`config.mk`:
```
export PLATFORM = asap7
export DESIGN_NAME = noc_output_port
export DESIGN_NICKNAME = d
export VERILOG_FILES = /design/src/rtl/noc_pkg.sv /design/src/rtl/noc_flit_fifo.sv /design/src/rtl/noc_output_port.sv
export SDC_FILE = /design/constraint.sdc
export NUM_CORES = 1
export LEC_CHECK = 0
export BUFFER_PORTS_ARGS = -buffer_cell BUFx3_ASAP7_75t_R
export CORE_AREA = 2 2 12.5 12.7
export CORNER = BC
export DETAILED_ROUTE_END_ITERATION = 16
export DIE_AREA = 0 0 14.5 14.7
export GPL_TIMING_DRIVEN = 0
export PLACE_DENSITY = 0.65
export SLEW_MARGIN = 20
export SYNTH_ARGS = -nofsm -noshare
export SYNTH_HDL_FRONTEND = slang
export SYNTH_HIERARCHICAL = 1
export SYNTH_MINIMUM_KEEP_SIZE = 0
export SYNTH_SLANG_ARGS = --single-unit
```
`constraint.sdc`:
```
# times in ps, capacitances in fF
create_clock -name clk -period 260 [get_ports clk]
set_clock_uncertainty 20 [all_clocks]
set_input_delay 52 -clock clk [delete_from_list [all_inputs] [get_ports clk]]
set_output_delay 52 -clock clk [all_outputs]
set_load 3 [all_outputs]
```
`src/rtl/noc_pkg.sv`:
```
//------------------------------------------------------------------------------
// noc_pkg : shared NoC flit width, downstream buffer depth and flit type
// rev 1.0
//------------------------------------------------------------------------------
`default_nettype none

package noc_pkg;
  localparam int FLIT_W       = 16;
  localparam int IN_BUF_DEPTH = 5;

  typedef logic [FLIT_W-1:0] flit_t;
endpackage

`default_nettype wire

```
`src/rtl/noc_flit_fifo.sv`:
```
//------------------------------------------------------------------------------
// noc_flit_fifo : small circular flit buffer with head-of-queue read port
// rev 1.0
//------------------------------------------------------------------------------
`default_nettype none

module noc_flit_fifo
  import noc_pkg::*;
#(
  parameter int WIDTH = FLIT_W,
  parameter int DEPTH = 2
) (
  input  logic             clk,
  input  logic             rst,
  input  logic             push,
  input  logic [WIDTH-1:0] push_data,
  input  logic             pop,
  output logic [WIDTH-1:0] head,
  output logic             full,
  output logic             empty
);

  localparam int AW = (DEPTH > 1) ? $clog2(DEPTH) : 1;
  localparam int CW = $clog2(DEPTH + 1);

  logic [WIDTH-1:0] mem [DEPTH];
  logic [AW-1:0]    rd_ptr;
  logic [AW-1:0]    wr_ptr;
  logic [CW-1:0]    count;

  function automatic logic [AW-1:0] ptr_inc(input logic [AW-1:0] p);
    return (p == AW'(DEPTH - 1)) ? '0 : p + AW'(1);
  endfunction

  // The owner never pushes when full nor pops when empty.
  always_ff @(posedge clk) begin
    if (rst) begin
      rd_ptr <= '0;
      wr_ptr <= '0;
      count  <= '0;
    end else begin
      if (push) wr_ptr <= ptr_inc(wr_ptr);
      if (pop)  rd_ptr <= ptr_inc(rd_ptr);
      if (push && !pop)      count <= count + CW'(1);
      else if (pop && !push) count <= count - CW'(1);
    end
  end

  always_ff @(posedge clk) begin
    if (push) mem[wr_ptr] <= push_data;
  end

  assign head  = mem[rd_ptr];
  assign full  = (count == CW'(DEPTH));
  assign empty = (count == '0);

endmodule

`default_nettype wire

```
`src/rtl/noc_output_port.sv`:
```
//------------------------------------------------------------------------------
// noc_output_port : credit-based NoC output port; NOC_OUT_STATS_EN adds flit_cnt_o
// rev 1.0
//------------------------------------------------------------------------------
`default_nettype none

module noc_output_port
  import noc_pkg::*;
#(
  parameter int WIDTH   = FLIT_W,
  parameter int DEPTH   = 2,
  parameter int CREDITS = IN_BUF_DEPTH
) (
  input  logic                         clk,
  input  logic                         rst,
  input  logic [WIDTH-1:0]             data_i,
  input  logic                         valid_i,
  output logic                         ready_o,
  output logic [WIDTH-1:0]             data_o,
  output logic                         write_en_o,
  input  logic                         credit_i,
  output logic [$clog2(CREDITS+1)-1:0] credit_cnt_o,
  output logic                         error_o
`ifdef NOC_OUT_STATS_EN
  ,
  output logic [31:0]                  flit_cnt_o
`endif
);

  localparam int CW = $clog2(CREDITS + 1);

  logic [CW-1:0]    credit_cnt;
  logic             fifo_full;
  logic             fifo_empty;
  logic [WIDTH-1:0] fifo_head;
  logic             accept;
  logic             send;
  logic             bypass;
  logic             push;
  logic             pop;
  logic [WIDTH-1:0] send_data;

  assign ready_o = !fifo_full;
  assign accept  = valid_i && !fifo_full;
  // An empty buffer lets the incoming flit go straight to the output register.
  assign send      = (credit_cnt != '0) && (!fifo_empty || accept);
  assign bypass    = send && fifo_empty;
  assign push      = accept && !bypass;
  assign pop       = send && !fifo_empty;
  assign send_data = fifo_empty ? data_i : fifo_head;

  noc_flit_fifo #(
    .WIDTH (WIDTH),
    .DEPTH (DEPTH)
  ) u_fifo (
    .clk       (clk),
    .rst       (rst),
    .push      (push),
    .push_data (data_i),
    .pop       (pop),
    .head      (fifo_head),
    .full      (fifo_full),
    .empty     (fifo_empty)
  );

  always_ff @(posedge clk) begin
    if (rst) begin
      credit_cnt <= CW'(CREDITS);
      error_o    <= 1'b0;
    end else if (send && !credit_i) begin
      credit_cnt <= credit_cnt - CW'(1);
    end else if (credit_i && !send) begin
      if (credit_cnt == CW'(CREDITS)) error_o <= 1'b1;
      else                            credit_cnt <= credit_cnt + CW'(1);
    end
  end

  assign credit_cnt_o = credit_cnt;

  always_ff @(posedge clk) begin
    if (rst) begin
      write_en_o <= 1'b0;
      data_o     <= '0;
    end else begin
      write_en_o <= send;
      if (send) data_o <= send_data;
    end
  end

`ifdef NOC_OUT_STATS_EN
  logic [31:0] flit_cnt;

  always_ff @(posedge clk) begin
    if (rst)             flit_cnt <= '0;
    else if (write_en_o) flit_cnt <= flit_cnt + 32'd1;
  end

  assign flit_cnt_o = flit_cnt;
`endif

endmodule

`default_nettype wire

```
# Yosys cells after proc, flatten, opt, wreduce, memory -nomap -nowiden
# Memory sizes are Yosys's and may differ from the RTL's. A register that Yosys moved wholly into a read port is not among the register bits.
# Index checks and enable logic that the tools add are counted.
# W data, S select, Z words.
word_totals:
  word_cells: 53
  reg_bits: 25
  input_bits: 20
  ram_bits: 32
  output_inout_bits: 22
  n_memories: 1
op_classes:
  add_sub_neg: 6
  n_reduce_logical: 23
  n_eq_ne: 3
  bitwise_logic: 1
  mux: 12
mem_list:
  columns: ["name", "words", "word_bits", "rd", "rd_clocked_by_memory_dff", "wr", "line_no", "text"]
  rows:
  - ["u_fifo.mem", 2, 16, 1, 1, 1, "noc_flit_fifo.sv:26", "logic [WIDTH-1:0] mem [DEPTH];"]
op_table:
  columns: ["cell", "n"]
  rows:
  - ["$mux W16", 1]
  - ["$logic_and A1 B1 Y1", 9]
  - ["$mux W3", 3]
  - ["$logic_not A1 Y1", 7]
  - ["$mux W1", 6]
  - ["$mux W2", 2]
  - ["$reduce_bool A2 Y1", 2]
  - ["$add A3 B1 Y3 const B", 1]
  - ["$eq A3 B3 Y1 const B", 1]
  - ["$reduce_and A3 Y1", 1]
  - ["$reduce_bool A3 Y1", 1]
  - ["$sub A3 B1 Y3 const B", 1]
  - ["$add A1 B1 Y1 const B", 2]
  - ["$add A2 B1 Y2 const B", 1]
  - ["$eq A2 B2 Y1 const B", 1]
  - ["$logic_not A2 Y1", 1]
  - ["$ne A2 B2 Y1 const B", 1]
  - ["$reduce_and A2 Y1", 1]
  - ["$sub A2 B1 Y2 const B", 1]
  - ["$logic_or A1 B1 Y1", 1]
  - ["$not A1 Y1", 1]

# Longest topological paths before layout
# Gate-level depths: netlist of the first run.
depth:
  word_depth: 12
  ltp_mapped: 10
  mapped_depth_nobuf: 8

# By module
# Netlist of the first run, hierarchy kept.
modules_own_cells:
  columns: ["module", "area_per_inst_um2", "cells_per_inst", "seq_area_each_um2", "instances"]
  rows:
  - ["noc_flit_fifo", 23.430, 179, 10.789, 1]
  - ["noc_output_port", 17.161, 148, 6.124, 1]

# Least setup slack after synthesis of the first run
# No wires, ideal clock.
synth_timing:
  path_kind: "flip-flop to flip-flop"
  from: "reg u_fifo.count[0]"
  to: "mem u_fifo/mem[1][3] in the netlist's numbering"
  t_required_ps: 225.0
  period_less_slack_ps: 240.4
  path_slack_ps: 19.6
  path_buffers: 3
  arrival_ps: 205.4
  setup_ps: 15.0
  path_stages_with_launch: 11
  cell_sequence: "DFFHQNx1 -> AND2x2 -> BUFx6f -> INVx6 -> BUFx2 -> OA211x2 -> INVx4 -> NOR2x2 -> BUFx6f -> NOR2x1 -> AO21x2"
synth_between:
  word_cells_on_any_way: 12
  cone_classes: "eq/ne: 1; mux: 2; reduce/logical: 9"
synth_lines:
  columns: ["item", "line_no", "text"]
  rows:
  - ["start, declared", "noc_flit_fifo.sv:29", "logic [CW-1:0] count;"]
  - ["start signal, assigned", "noc_flit_fifo.sv:44", "if (push && !pop) count <= count + CW'(1);"]
  - ["start signal, assigned", "noc_flit_fifo.sv:45", "else if (pop && !push) count <= count - CW'(1);"]
  - ["$logic_not A2 Y1 *", "noc_flit_fifo.sv:55", "assign empty = (count == '0);"]
  - ["net fifo_empty", "noc_output_port.sv:34", "logic fifo_empty;"]
  - ["$logic_not A1 Y1", "noc_output_port.sv:46", "assign send = (credit_cnt != '0) && (!fifo_empty || accept);"]
  - ["$logic_or A1 B1 Y1", "noc_output_port.sv:46", null]
  - ["$logic_and A1 B1 Y1", "noc_output_port.sv:46", null]
  - ["$logic_and A1 B1 Y1 *", "noc_output_port.sv:47", "assign bypass = send && fifo_empty;"]
  - ["$logic_not A1 Y1 *", "noc_output_port.sv:48", "assign push = accept && !bypass;"]
  - ["$logic_and A1 B1 Y1 *", "noc_output_port.sv:48", null]
  - ["net push", "noc_output_port.sv:39", "logic push;"]
  - ["$mux W1 *", "noc_flit_fifo.sv:50", "if (push) mem[wr_ptr] <= push_data;"]
  - ["$mux W1 (implied by the code) *", "noc_flit_fifo.sv:50", null]
  - ["end, declared", "noc_flit_fifo.sv:26", null]
# The timed path passes the listed nets; every way through them passes the cells marked *.

# Final worst setup path of the first run
layout_timing:
  from: "reg credit_cnt[0] (netlist: credit_cnt_o[0])"
  to: "reg u_fifo.wr_ptr"
layout_between:
  elab_chain_len: 5
layout_lines:
  columns: ["item", "line_no", "text"]
  rows:
  - ["start, declared", "noc_output_port.sv:32", "logic [CW-1:0] credit_cnt;"]
  - ["start signal, assigned", "noc_output_port.sv:68", "credit_cnt <= CW'(CREDITS);"]
  - ["start signal, assigned", "noc_output_port.sv:71", "credit_cnt <= credit_cnt - CW'(1);"]
  - ["start signal, assigned", "noc_output_port.sv:74", "else credit_cnt <= credit_cnt + CW'(1);"]
  - ["$reduce_bool A3 Y1", "noc_output_port.sv:46", null]
  - ["$logic_and A1 B1 Y1", "noc_output_port.sv:46", null]
  - ["$logic_and A1 B1 Y1", "noc_output_port.sv:47", null]
  - ["$logic_not A1 Y1", "noc_output_port.sv:48", null]
  - ["$logic_and A1 B1 Y1", "noc_output_port.sv:48", null]
  - ["net push", "noc_output_port.sv:39", null]
  - ["end signal, assigned", "noc_flit_fifo.sv:42", "if (push) wr_ptr <= ptr_inc(wr_ptr);"]
  - ["end, declared", "noc_flit_fifo.sv:28", "logic [AW-1:0] wr_ptr;"]
# The timed path passes the listed nets, and every way through them passes these cells.
# A chain may end at the register's enable or synchronous reset.

==> results of run 1 <==
==> routing by layer <==
layer  global-route usage  vias up  part of all wire
M1                      -     1208                 -
M2                 0.1099     1466              0.45
M3                0.08708      122              0.44
M4                0.01198       28             0.059
M5                0.02564        2             0.040
M6                      0        0            0.0036
M7                      0        -                 0
==> cell families after synthesis <==
group / count (synthesis) / share of synthesized area
XOR/XNOR: 3 / 0.01185
AO/OA/AOI/OAI: 92 / 0.2270
flip-flops: 58 / 0.4167
buffers and inverters: 66 / 0.1024
AND/OR/NAND/NOR: 108 / 0.2421
==> stage by stage <==
step	instance area (sq um)	std cells	setup slack (ps)	util	total power, uW
global placement	46.45	446	0.8150	0.4233	1825
global route	49.34	479	0.4981	0.4496	2149
detailed placement	46.45	446	1.219	0.4233	1831
finish	49.34	479	9.086	0.4496	2075
CTS	49.31	479	2.162	0.4493	2085
floorplan	40.59	327	19.59	-	1654
==> report_power, final <==
part           internal (uW)  leakage, uW  switching [uW]  total, uW
logic                    600       0.0209             488       1090
clock network            134      0.00120             121        256
registers                631      0.00900            99.8        731
==> Yosys cell counts, drive strengths merged <==
cell type	count	area, sq um
INV	45	2.114
OA211	18	2.100
OA21	18	1.837
AND3	5	0.4374
OR5	1	0.1166
DFFHQN	58	16.91
NOR2	36	3.208
OR3	20	1.750
AO221	1	0.1458
OAI21	2	0.2333
OR4	2	0.2041
AND2	24	2.158
AO21	49	4.432
AOI21	4	0.4666
NOR3	2	0.3208
BUF	21	2.041
AND5	2	0.2333
XNOR2	3	0.4811
NAND2	16	1.400
==> worst max-delay path by stage <==
stage               startpoint                to
2_1_floorplan  u_fifo/count[0]  u_fifo/mem[1][3]
4_1_cts        u_fifo/count[0]  u_fifo/mem[1][2]
3_5_place_dp   u_fifo/count[0]  u_fifo/mem[1][2]
6_report       credit_cnt_o[0]     u_fifo/wr_ptr
3_3_place_gp   u_fifo/count[0]  u_fifo/mem[1][4]
5_1_grt        credit_cnt_o[1]  u_fifo/mem[1][4]
==> state kept, by name, indices dropped and copies added (netlist names), named ones only <==
signal,flops
data_o,16
write_en_o,1
error_o,1
u_fifo/count,2
credit_cnt_o,3
u_fifo/wr_ptr,1
u_fifo/rd_ptr,1
u_fifo/mem,32
==> worst max-delay path, delay by kind of cell, from the launching register on <==
family | cells | cell delay [ps]
buf+inv | 4 | 87
compound gates | 2 | 49
simple gates | 2 | 45
flops | 1 | 38
==> area by class of cell <==
| class | instances | area share |
|---|---|---|
| Multi-Input combinational cell | 203 | 0.3957 |
| Sequential cell | 58 | 0.3431 |
| Timing Repair Buffer | 59 | 0.09959 |
| Tap cell | 78 | 0.04610 |
| Inverter | 45 | 0.04285 |
| Buffer | 20 | 0.03989 |
| Clock buffer | 16 | 0.03280 |
==> timing repair <==
item	CTS	global route
gates resized for setup	0	1
hold buffers	17	0
setup buffers	0	1
hold endpoints to repair	34	0
setup endpoints to repair	0	24
==> flow_summary.json, run 1 <==
{
  "status": "finished clean",
  "ys_ff_latch": 58,
  "finalHoldViolCount": 0,
  "cap_viol_max_count": 0,
  "hold_path_class": "input port to flop",
  "fmax_mhz": 3985,
  "cp_max_fo": 10,
  "root_buffer": "BUFx2",
  "finalSetupViolations": 0,
  "critPathKind": "flop to flop",
  "syn_nets": 347,
  "regToRegSetupSlack_ps": 9,
  "synthCells": 327,
  "power_leakage_uw": 0.03108,
  "initial_utilization": 0.3699,
  "die_h_um": 14.70,
  "period_needed_ps": 250.9,
  "postRouteWirelength_um": 824,
  "dr_total_vias": 2826,
  "final_common_cell": "DFFHQNx1",
  "cp_cell_sequence": "BUFx2 > AND3x1 > BUFx3 > BUFx4f > OA211x2 > AND2x4 > BUFx2 > OA21x2",
  "dr_wl_m4_um": 49,
  "io-pin-count": 42,
  "grt_use_total": 0.04781,
  "dr.pass1.iters": 4,
  "seq_area_sq_um": 16.93,
  "place.gp.congestion": 0.5360,
  "cp.arrival_ps": 268,
  "path_common_cell": "BUFx2",
  "power.density_cell_area_nw_per_um2": 42050,
  "die_w_um": 14.50,
  "area_delta_synth_final_pct": 21.55,
  "rsz0062_at_grt": "no",
  "setup_tns_ps": 0,
  "drive_gt1_frac": 0.4314,
  "cts_tree": "done",
  "detail-route-antenna-nets": 0,
  "row_count": 39,
  "hpwl_um": 597.6,
  "final_cell_mix": "57 x DFFHQNx1, 46 x BUFx3, 42 x INVx1",
  "whs_path_depth": 3,
  "syn_area_per_cell_sq_um": 0.1241,
  "ys_seq_area_frac": 0.4167,
  "cp_slowest_cell": "DFFHQNx1",
  "grt_max_degree": 11,
  "critPathCaptureType": "flop",
  "dr_wl_m3_um": 365,
  "clock_path_buffers": 2,
  "slew_headroom": 0.8739,
  "cp-start-kind": "flop",
  "hold_path_end": "u_fifo/count[1]",
  "wl_per_cell_um": 1.720,
  "grt-ovfl-total": 0,
  "nets": 416,
  "slew_violations": 0,
  "crit_path_max_incr_delay_ps": 38,
  "irDropWorstVdd_v": 0.009179,
  "worst_r2r_path_depth": 8,
  "drcViolationCount": 0,
  "io_buffers": 41,
  "clkTransAtPathRegs_ps": 22,
  "synth_cell_type_count": 28,
  "routed_via_density": 5.900,
  "fin_hold_ws_ps": 4.818,
  "multiInputGateArea_sq_um": 19.52,
  "htree_levels": 3,
  "ys.warnings.count": 33,
  "grt_pass1_wl_um": 1303,
  "dieArea_sq_um": 213.2,
  "core_area_sq_um": 109.7,
  "drt_iter0_drc": 50,
  "wl_m2_um": 371,
  "r2r_end": "u_fifo/wr_ptr",
  "grt_pass1_vias": 2678,
  "diodes": 0,
  "period_share": 0.9651,
  "r2r-start": "credit_cnt_o[0]",
  "cts_buffers": 9,
  "n_fill_cell": 580,
  "min-delay-start": "rst",
  "cts_sinks": 58,
  "worstMarginPinSlew_ps": 40.35,
  "synth_area_sq_um": 40.59,
  "required_ps": 277,
  "insertion_delay_ps": 45
}
Note: power is estimated with default switching activity, not from simulation.
==> run 2, diff against run 1 <==
- PLACE_DENSITY: 0.65 -> 0.57
==> run 2 against run 1 <==
Via count grew 0.18%. Maximum frequency shrank 0.73%. Global-route usage grew 0.15 points. Worst hold slack gained 2.1 ps. Critical path depth grew 2. Count of clock-buffer cells in the layout shrank 2. Critical endpoint is now u_fifo/mem[1][2]. Register-to-register slack lost 2 ps. Power shrank 0.82%. Sequential power is essentially flat. Flip-flop and latch count is the same. Routed wire length grew 2.8%. Cell count grew 0.21%.
==> flow_summary.json, run 2 (same netlist as run 1, synthesis figures left out) <==
{
  "cp-endpoint": "u_fifo/mem[1][2]",
  "critPathKind": "flop to flop",
  "final_cell_mix": "57 x DFFHQNx1, 49 x BUFx3, 42 x INVx1",
  "io-pin-count": 42,
  "grt_use_m2": 0.1116,
  "cp-start-kind": "flop",
  "grt-busiest-layer": "M2",
  "hold_path_class": "input port to flop",
  "root_buffer": "BUFx2",
  "period_needed_ps": 252.8,
  "cap_viol_max_count": 0,
  "use_m4": 0.01217,
  "largest_reg_flops": 32,
  "cp_max_fo": 10,
  "power_leakage_uw": 0.03110,
  "initial_utilization": 0.3699,
  "dr_total_vias": 2831,
  "dr_wl_m4_um": 44,
  "finalSetupViolations": 0,
  "detail-route-antenna-nets": 0,
  "wl_per_cell_um": 1.765,
  "multiInputGateArea_sq_um": 19.52,
  "top_register": "u_fifo/mem",
  "irDropWorstVdd_v": 0.01050,
  "dr_wl_m3_um": 380,
  "slew_violations": 0,
  "htree_levels": 3,
  "period_share": 0.9722,
  "power.density_cell_area_nw_per_um2": 41750,
  "core_area_sq_um": 109.7,
  "die_w_um": 14.50,
  "grt_pass1_wl_um": 1343,
  "grtUsagem3": 0.09261,
  "grt_use_total": 0.04935,
  "place.gp.congestion": 0.5319,
  "worstMarginPinSlew_ps": 40.24,
  "io_buffers": 41,
  "clock_path_buffers": 2,
  "grt_pass1_vias": 2647,
  "rsz0062_at_grt": "no",
  "n_fill_cell": 591,
  "drive_gt1_frac": 0.4328,
  "grt_max_degree": 11,
  "finalHoldViolCount": 0,
  "place_inst": 446,
  "postRouteWirelength_um": 847,
  "dieArea_sq_um": 213.2,
  "nets": 418,
  "setup_tns_ps": 0,
  "seq_area_sq_um": 16.93,
  "regToRegSetupSlack_ps": 7,
  "routed_via_density": 5.898,
  "critPathCaptureType": "flop",
  "crit_start": "credit_cnt_o[0]",
  "fmax_mhz": 3956,
  "hpwl_um": 617.4,
  "dr.pass1.iters": 3,
  "slew_headroom": 0.8742,
  "diodes": 0,
  "final_common_cell": "DFFHQNx1",
  "required_ps": 284,
  "clkTransAtPathRegs_ps": 23,
  "cp.arrival_ps": 277,
  "r2r_end": "u_fifo/mem[1][2]",
  "grt-ovfl-total": 0,
  "cts_buffers": 9,
  "status": "finished clean",
  "cts_sinks": 58,
  "insertion_delay_ps": 44,
  "die_h_um": 14.70,
  "row_count": 39,
  "power.total_uw": 2058,
  "drt_iter0_drc": 42,
  "worst_r2r_path_depth": 10,
  "area_delta_synth_final_pct": 21.44,
  "wl_m2_um": 379,
  "cts_tree": "done",
  "drcViolationCount": 0,
  "final_cells": 480,
  "r2r-start": "credit_cnt_o[0]"
}
==> run 2: changes by cell type in the layout (fill, tap and decap cells not counted), sizes merged <==
cell  delta
INV      +1
==> run 2: worst max-delay path, stage by stage (launching register included) <==
cell and delay [ps]:
DFFHQNx1 38, BUFx2 22, AND3x1 23, BUFx3 21, BUFx4f 20, OA211x2 29, INVx4 10, NOR2x2 15
BUFx6f 21, NOR2x1 9, AO21x2 18
==> run 2: worst min-delay path by stage <==
stage                    startpoint               to  cells past startpoint
global route                    rst  u_fifo/count[1]                      3
floorplan           u_fifo/count[1]  u_fifo/count[1]                      2
CTS                             rst  u_fifo/count[1]                      3
detailed placement  u_fifo/count[1]  u_fifo/count[1]                      2
global placement    u_fifo/count[1]  u_fifo/count[1]                      2
finish                          rst  u_fifo/count[1]                      3
==> run 2: timing repair <==
item,4_1_cts,5_1_grt
hold endpoints to repair,33,0
setup endpoints to repair,0,23
hold buffers,17,0
setup buffers,0,3
gates resized for setup,0,2
==> run 2: area by class of cell <==
type | count | share of cell area
multi-input cells | 203 | 0.3960
flip-flops and latches | 58 | 0.3434
repair buffers | 61 | 0.1032
well taps | 78 | 0.04614
inverters | 45 | 0.04289
plain buffers | 20 | 0.04022
clock buffers | 14 | 0.02662
clock inverters | 1 | 0.001479
==> run 2: report_power, final <==
part | switching, uW | total, uW | internal [uW] | leakage [uW]
clock network | 124 | 230 | 106 | 0.000973
logic | 492 | 1100 | 607 | 0.0211
registers | 98.3 | 729 | 631 | 0.00900
==> run 2: routing by layer <==
layer  part of all wire  vias to the layer above
M7                    0                        -
M6                    0                        0
M5                0.051                        0
M4                0.052                       33
M3                 0.45                      107
M2                 0.45                     1480
M1                    -                     1211
==> run 2: stage by stage <==
step | util | hold slack [ps] | cell area, sq um | worst slack [ps]
after floorplan | - | 22.71 | 40.59 | 19.59
after global placement | 0.4233 | 24.67 | 46.45 | 0.1009
after detailed placement | 0.4233 | 25.76 | 46.45 | -0.5668
after CTS | 0.4472 | 4.864 | 49.08 | 1.907
after global routing | 0.4492 | 3.511 | 49.30 | 0.5179
final | 0.4492 | 6.900 | 49.30 | 7.241
==> run 3, diff against run 2 <==
- CORE_AREA: 2 2 12.5 12.7 -> 1 1 11.5 11.7
- DIE_AREA: 0 0 14.5 14.7 -> 0 0 12.5 12.7
- PLACE_DENSITY: 0.57 -> 0.63
- clock period: 260 -> 240 ps (I/O delays scaled with it)
==> run 3 against run 2 <==
Sequential share of layout area down 0.83 points. Die area is 26% lower. Via count up 4.5%. Sequential power rose by 8.0%. Power rose by 11%.
==> flow_summary.json, run 3 (same netlist as run 1, synthesis figures left out) <==
{
  "largest_reg_flops": 32,
  "cts_buffers": 9,
  "finalHoldViolCount": 0,
  "initial_utilization": 0.3699,
  "grt_max_degree": 20,
  "place.gp.congestion": 0.5143,
  "routed_via_density": 6.035,
  "drcViolationCount": 0,
  "setup_tns_ps": 0,
  "grt-ovfl-total": 0,
  "clkTransAtPathRegs_ps": 21,
  "utilization": 0.4607,
  "grt_pass1_wl_um": 1293,
  "area_delta_synth_final_pct": 24.57,
  "period_needed_ps": 223.9,
  "insertion_delay_ps": 45,
  "final_area_sq_um": 50.56,
  "final_cell_mix": "56 x BUFx3, 56 x DFFHQNx1, 42 x INVx1",
  "irDropWorstVdd_v": 0.01090,
  "critPathCaptureType": "flop",
  "detail-route-antenna-nets": 0,
  "fin_ws_ps": 16.13,
  "placed_area_sq_um": 46.47,
  "cp_max_fo": 19,
  "clock_path_buffers": 2,
  "core_area_sq_um": 109.7,
  "dieArea_sq_um": 158.8,
  "grt_use_total": 0.06558,
  "finalSetupViolations": 0,
  "hpwl_um": 565.8,
  "period_share": 0.9328,
  "dr_total_vias": 2957,
  "dp_slack_ps": -15.07,
  "critPathKind": "flop to flop",
  "wl_per_cell_um": 1.678,
  "drive_gt1_frac": 0.4515,
  "htree_levels": 3,
  "cts_tree": "done",
  "final_cells": 490,
  "io_buffers": 41,
  "slew_violations": 0,
  "root_buffer": "BUFx2",
  "power.density_cell_area_nw_per_um2": 45100,
  "required_ps": 257,
  "rsz0062_at_grt": "no",
  "power_leakage_uw": 0.03255,
  "drt_iter0_drc": 89,
  "diodes": 0,
  "fmax_mhz": 4467,
  "cap_viol_max_count": 0,
  "place_inst": 446,
  "hold_path_class": "input port to flop",
  "cts_sinks": 58,
  "cp.arrival_ps": 241,
  "top_register": "u_fifo/mem",
  "status": "finished clean",
  "cp-start-kind": "flop",
  "die_w_um": 12.50,
  "grt_pass1_vias": 2737,
  "worstMarginPinSlew_ps": 40.47,
  "nets": 427,
  "die_h_um": 12.70,
  "io-pin-count": 42,
  "postRouteWirelength_um": 822,
  "slew_headroom": 0.8735,
  "dr.pass1.iters": 3,
  "row_count": 39
}
run 3: cell count changes in the layout (fill, tap and decap cells not counted):
cell | previous run | this run
DFFHQNx2 | 1 | 2
AND3x1 | 5 | 4
BUFx6f | 5 | 7
INVx3 | 2 | 1
AND3x4 | 0 | 1
BUFx12 | 1 | 2
BUFx3 | 49 | 56
DFFHQNx1 | 57 | 56
BUFx2 | 35 | 36
run 3: repair_timing:
item                                   4_1_cts  5_1_grt
resized for setup                           11        0
hold buffers                                17        1
pin swaps                                    1        1
setup endpoints to repair                   34       16
endpoints found under the hold margin       34        1
gates cloned                                 2        0
setup buffers                                7        3
run 3: report_power, final:
group / switching [uW] / internal, uW
Sequential: 103 / 684
Combinational: 543 / 674
Clock: 131 / 146
run 3: area by class of cell:
type                       count  area (sq um)
inverter                      45         2.114
buffer                        19         1.983
timing repair buffer          71         5.992
tap                           78         2.274
multi-input combinational    203         19.64
sequential                    58         16.94
fill                         597         59.18
clock buffer                  16         1.618
run 3: critical path, stage by stage, from the launching register on:
cell      delay, ps
DFFHQNx2         45
AND2x2           18
BUFx6f           16
INVx6            12
OA211x2          32
INVx4            10
NOR2x2           16
BUFx6f           20
NOR2x1            8
AO21x2           12
run 3: metal layers:
layer  part of all wire  wire length, um  global-route usage
M2                 0.44              365              0.1555
M3                 0.46              377              0.1180
M4                0.064               53             0.02386
M5                0.032               26             0.02679
M6                    0                0                   0
M7                    0                0                   0
run 3: final timing paths:
path	startpoint	end	slack (ps)	depth (start not counted)
worst min register to register	error_o	error_o	27	2
worst max-delay path	u_fifo/count[0]	u_fifo/mem[1][1]	16	9
worst max register to register	u_fifo/count[0]	u_fifo/mem[1][1]	16	9
worst min-delay path	data_i[11]	u_fifo/mem[1][11]	7	3
run 3: per-stage QoR:
step	total power [uW]	hold slack [ps]
final	2280	7.347
after global routing	2357	3.710
after CTS	2276	0.4229
after detailed placement	1985	26.23
after global placement	1979	24.48
after floorplan	1794	22.71
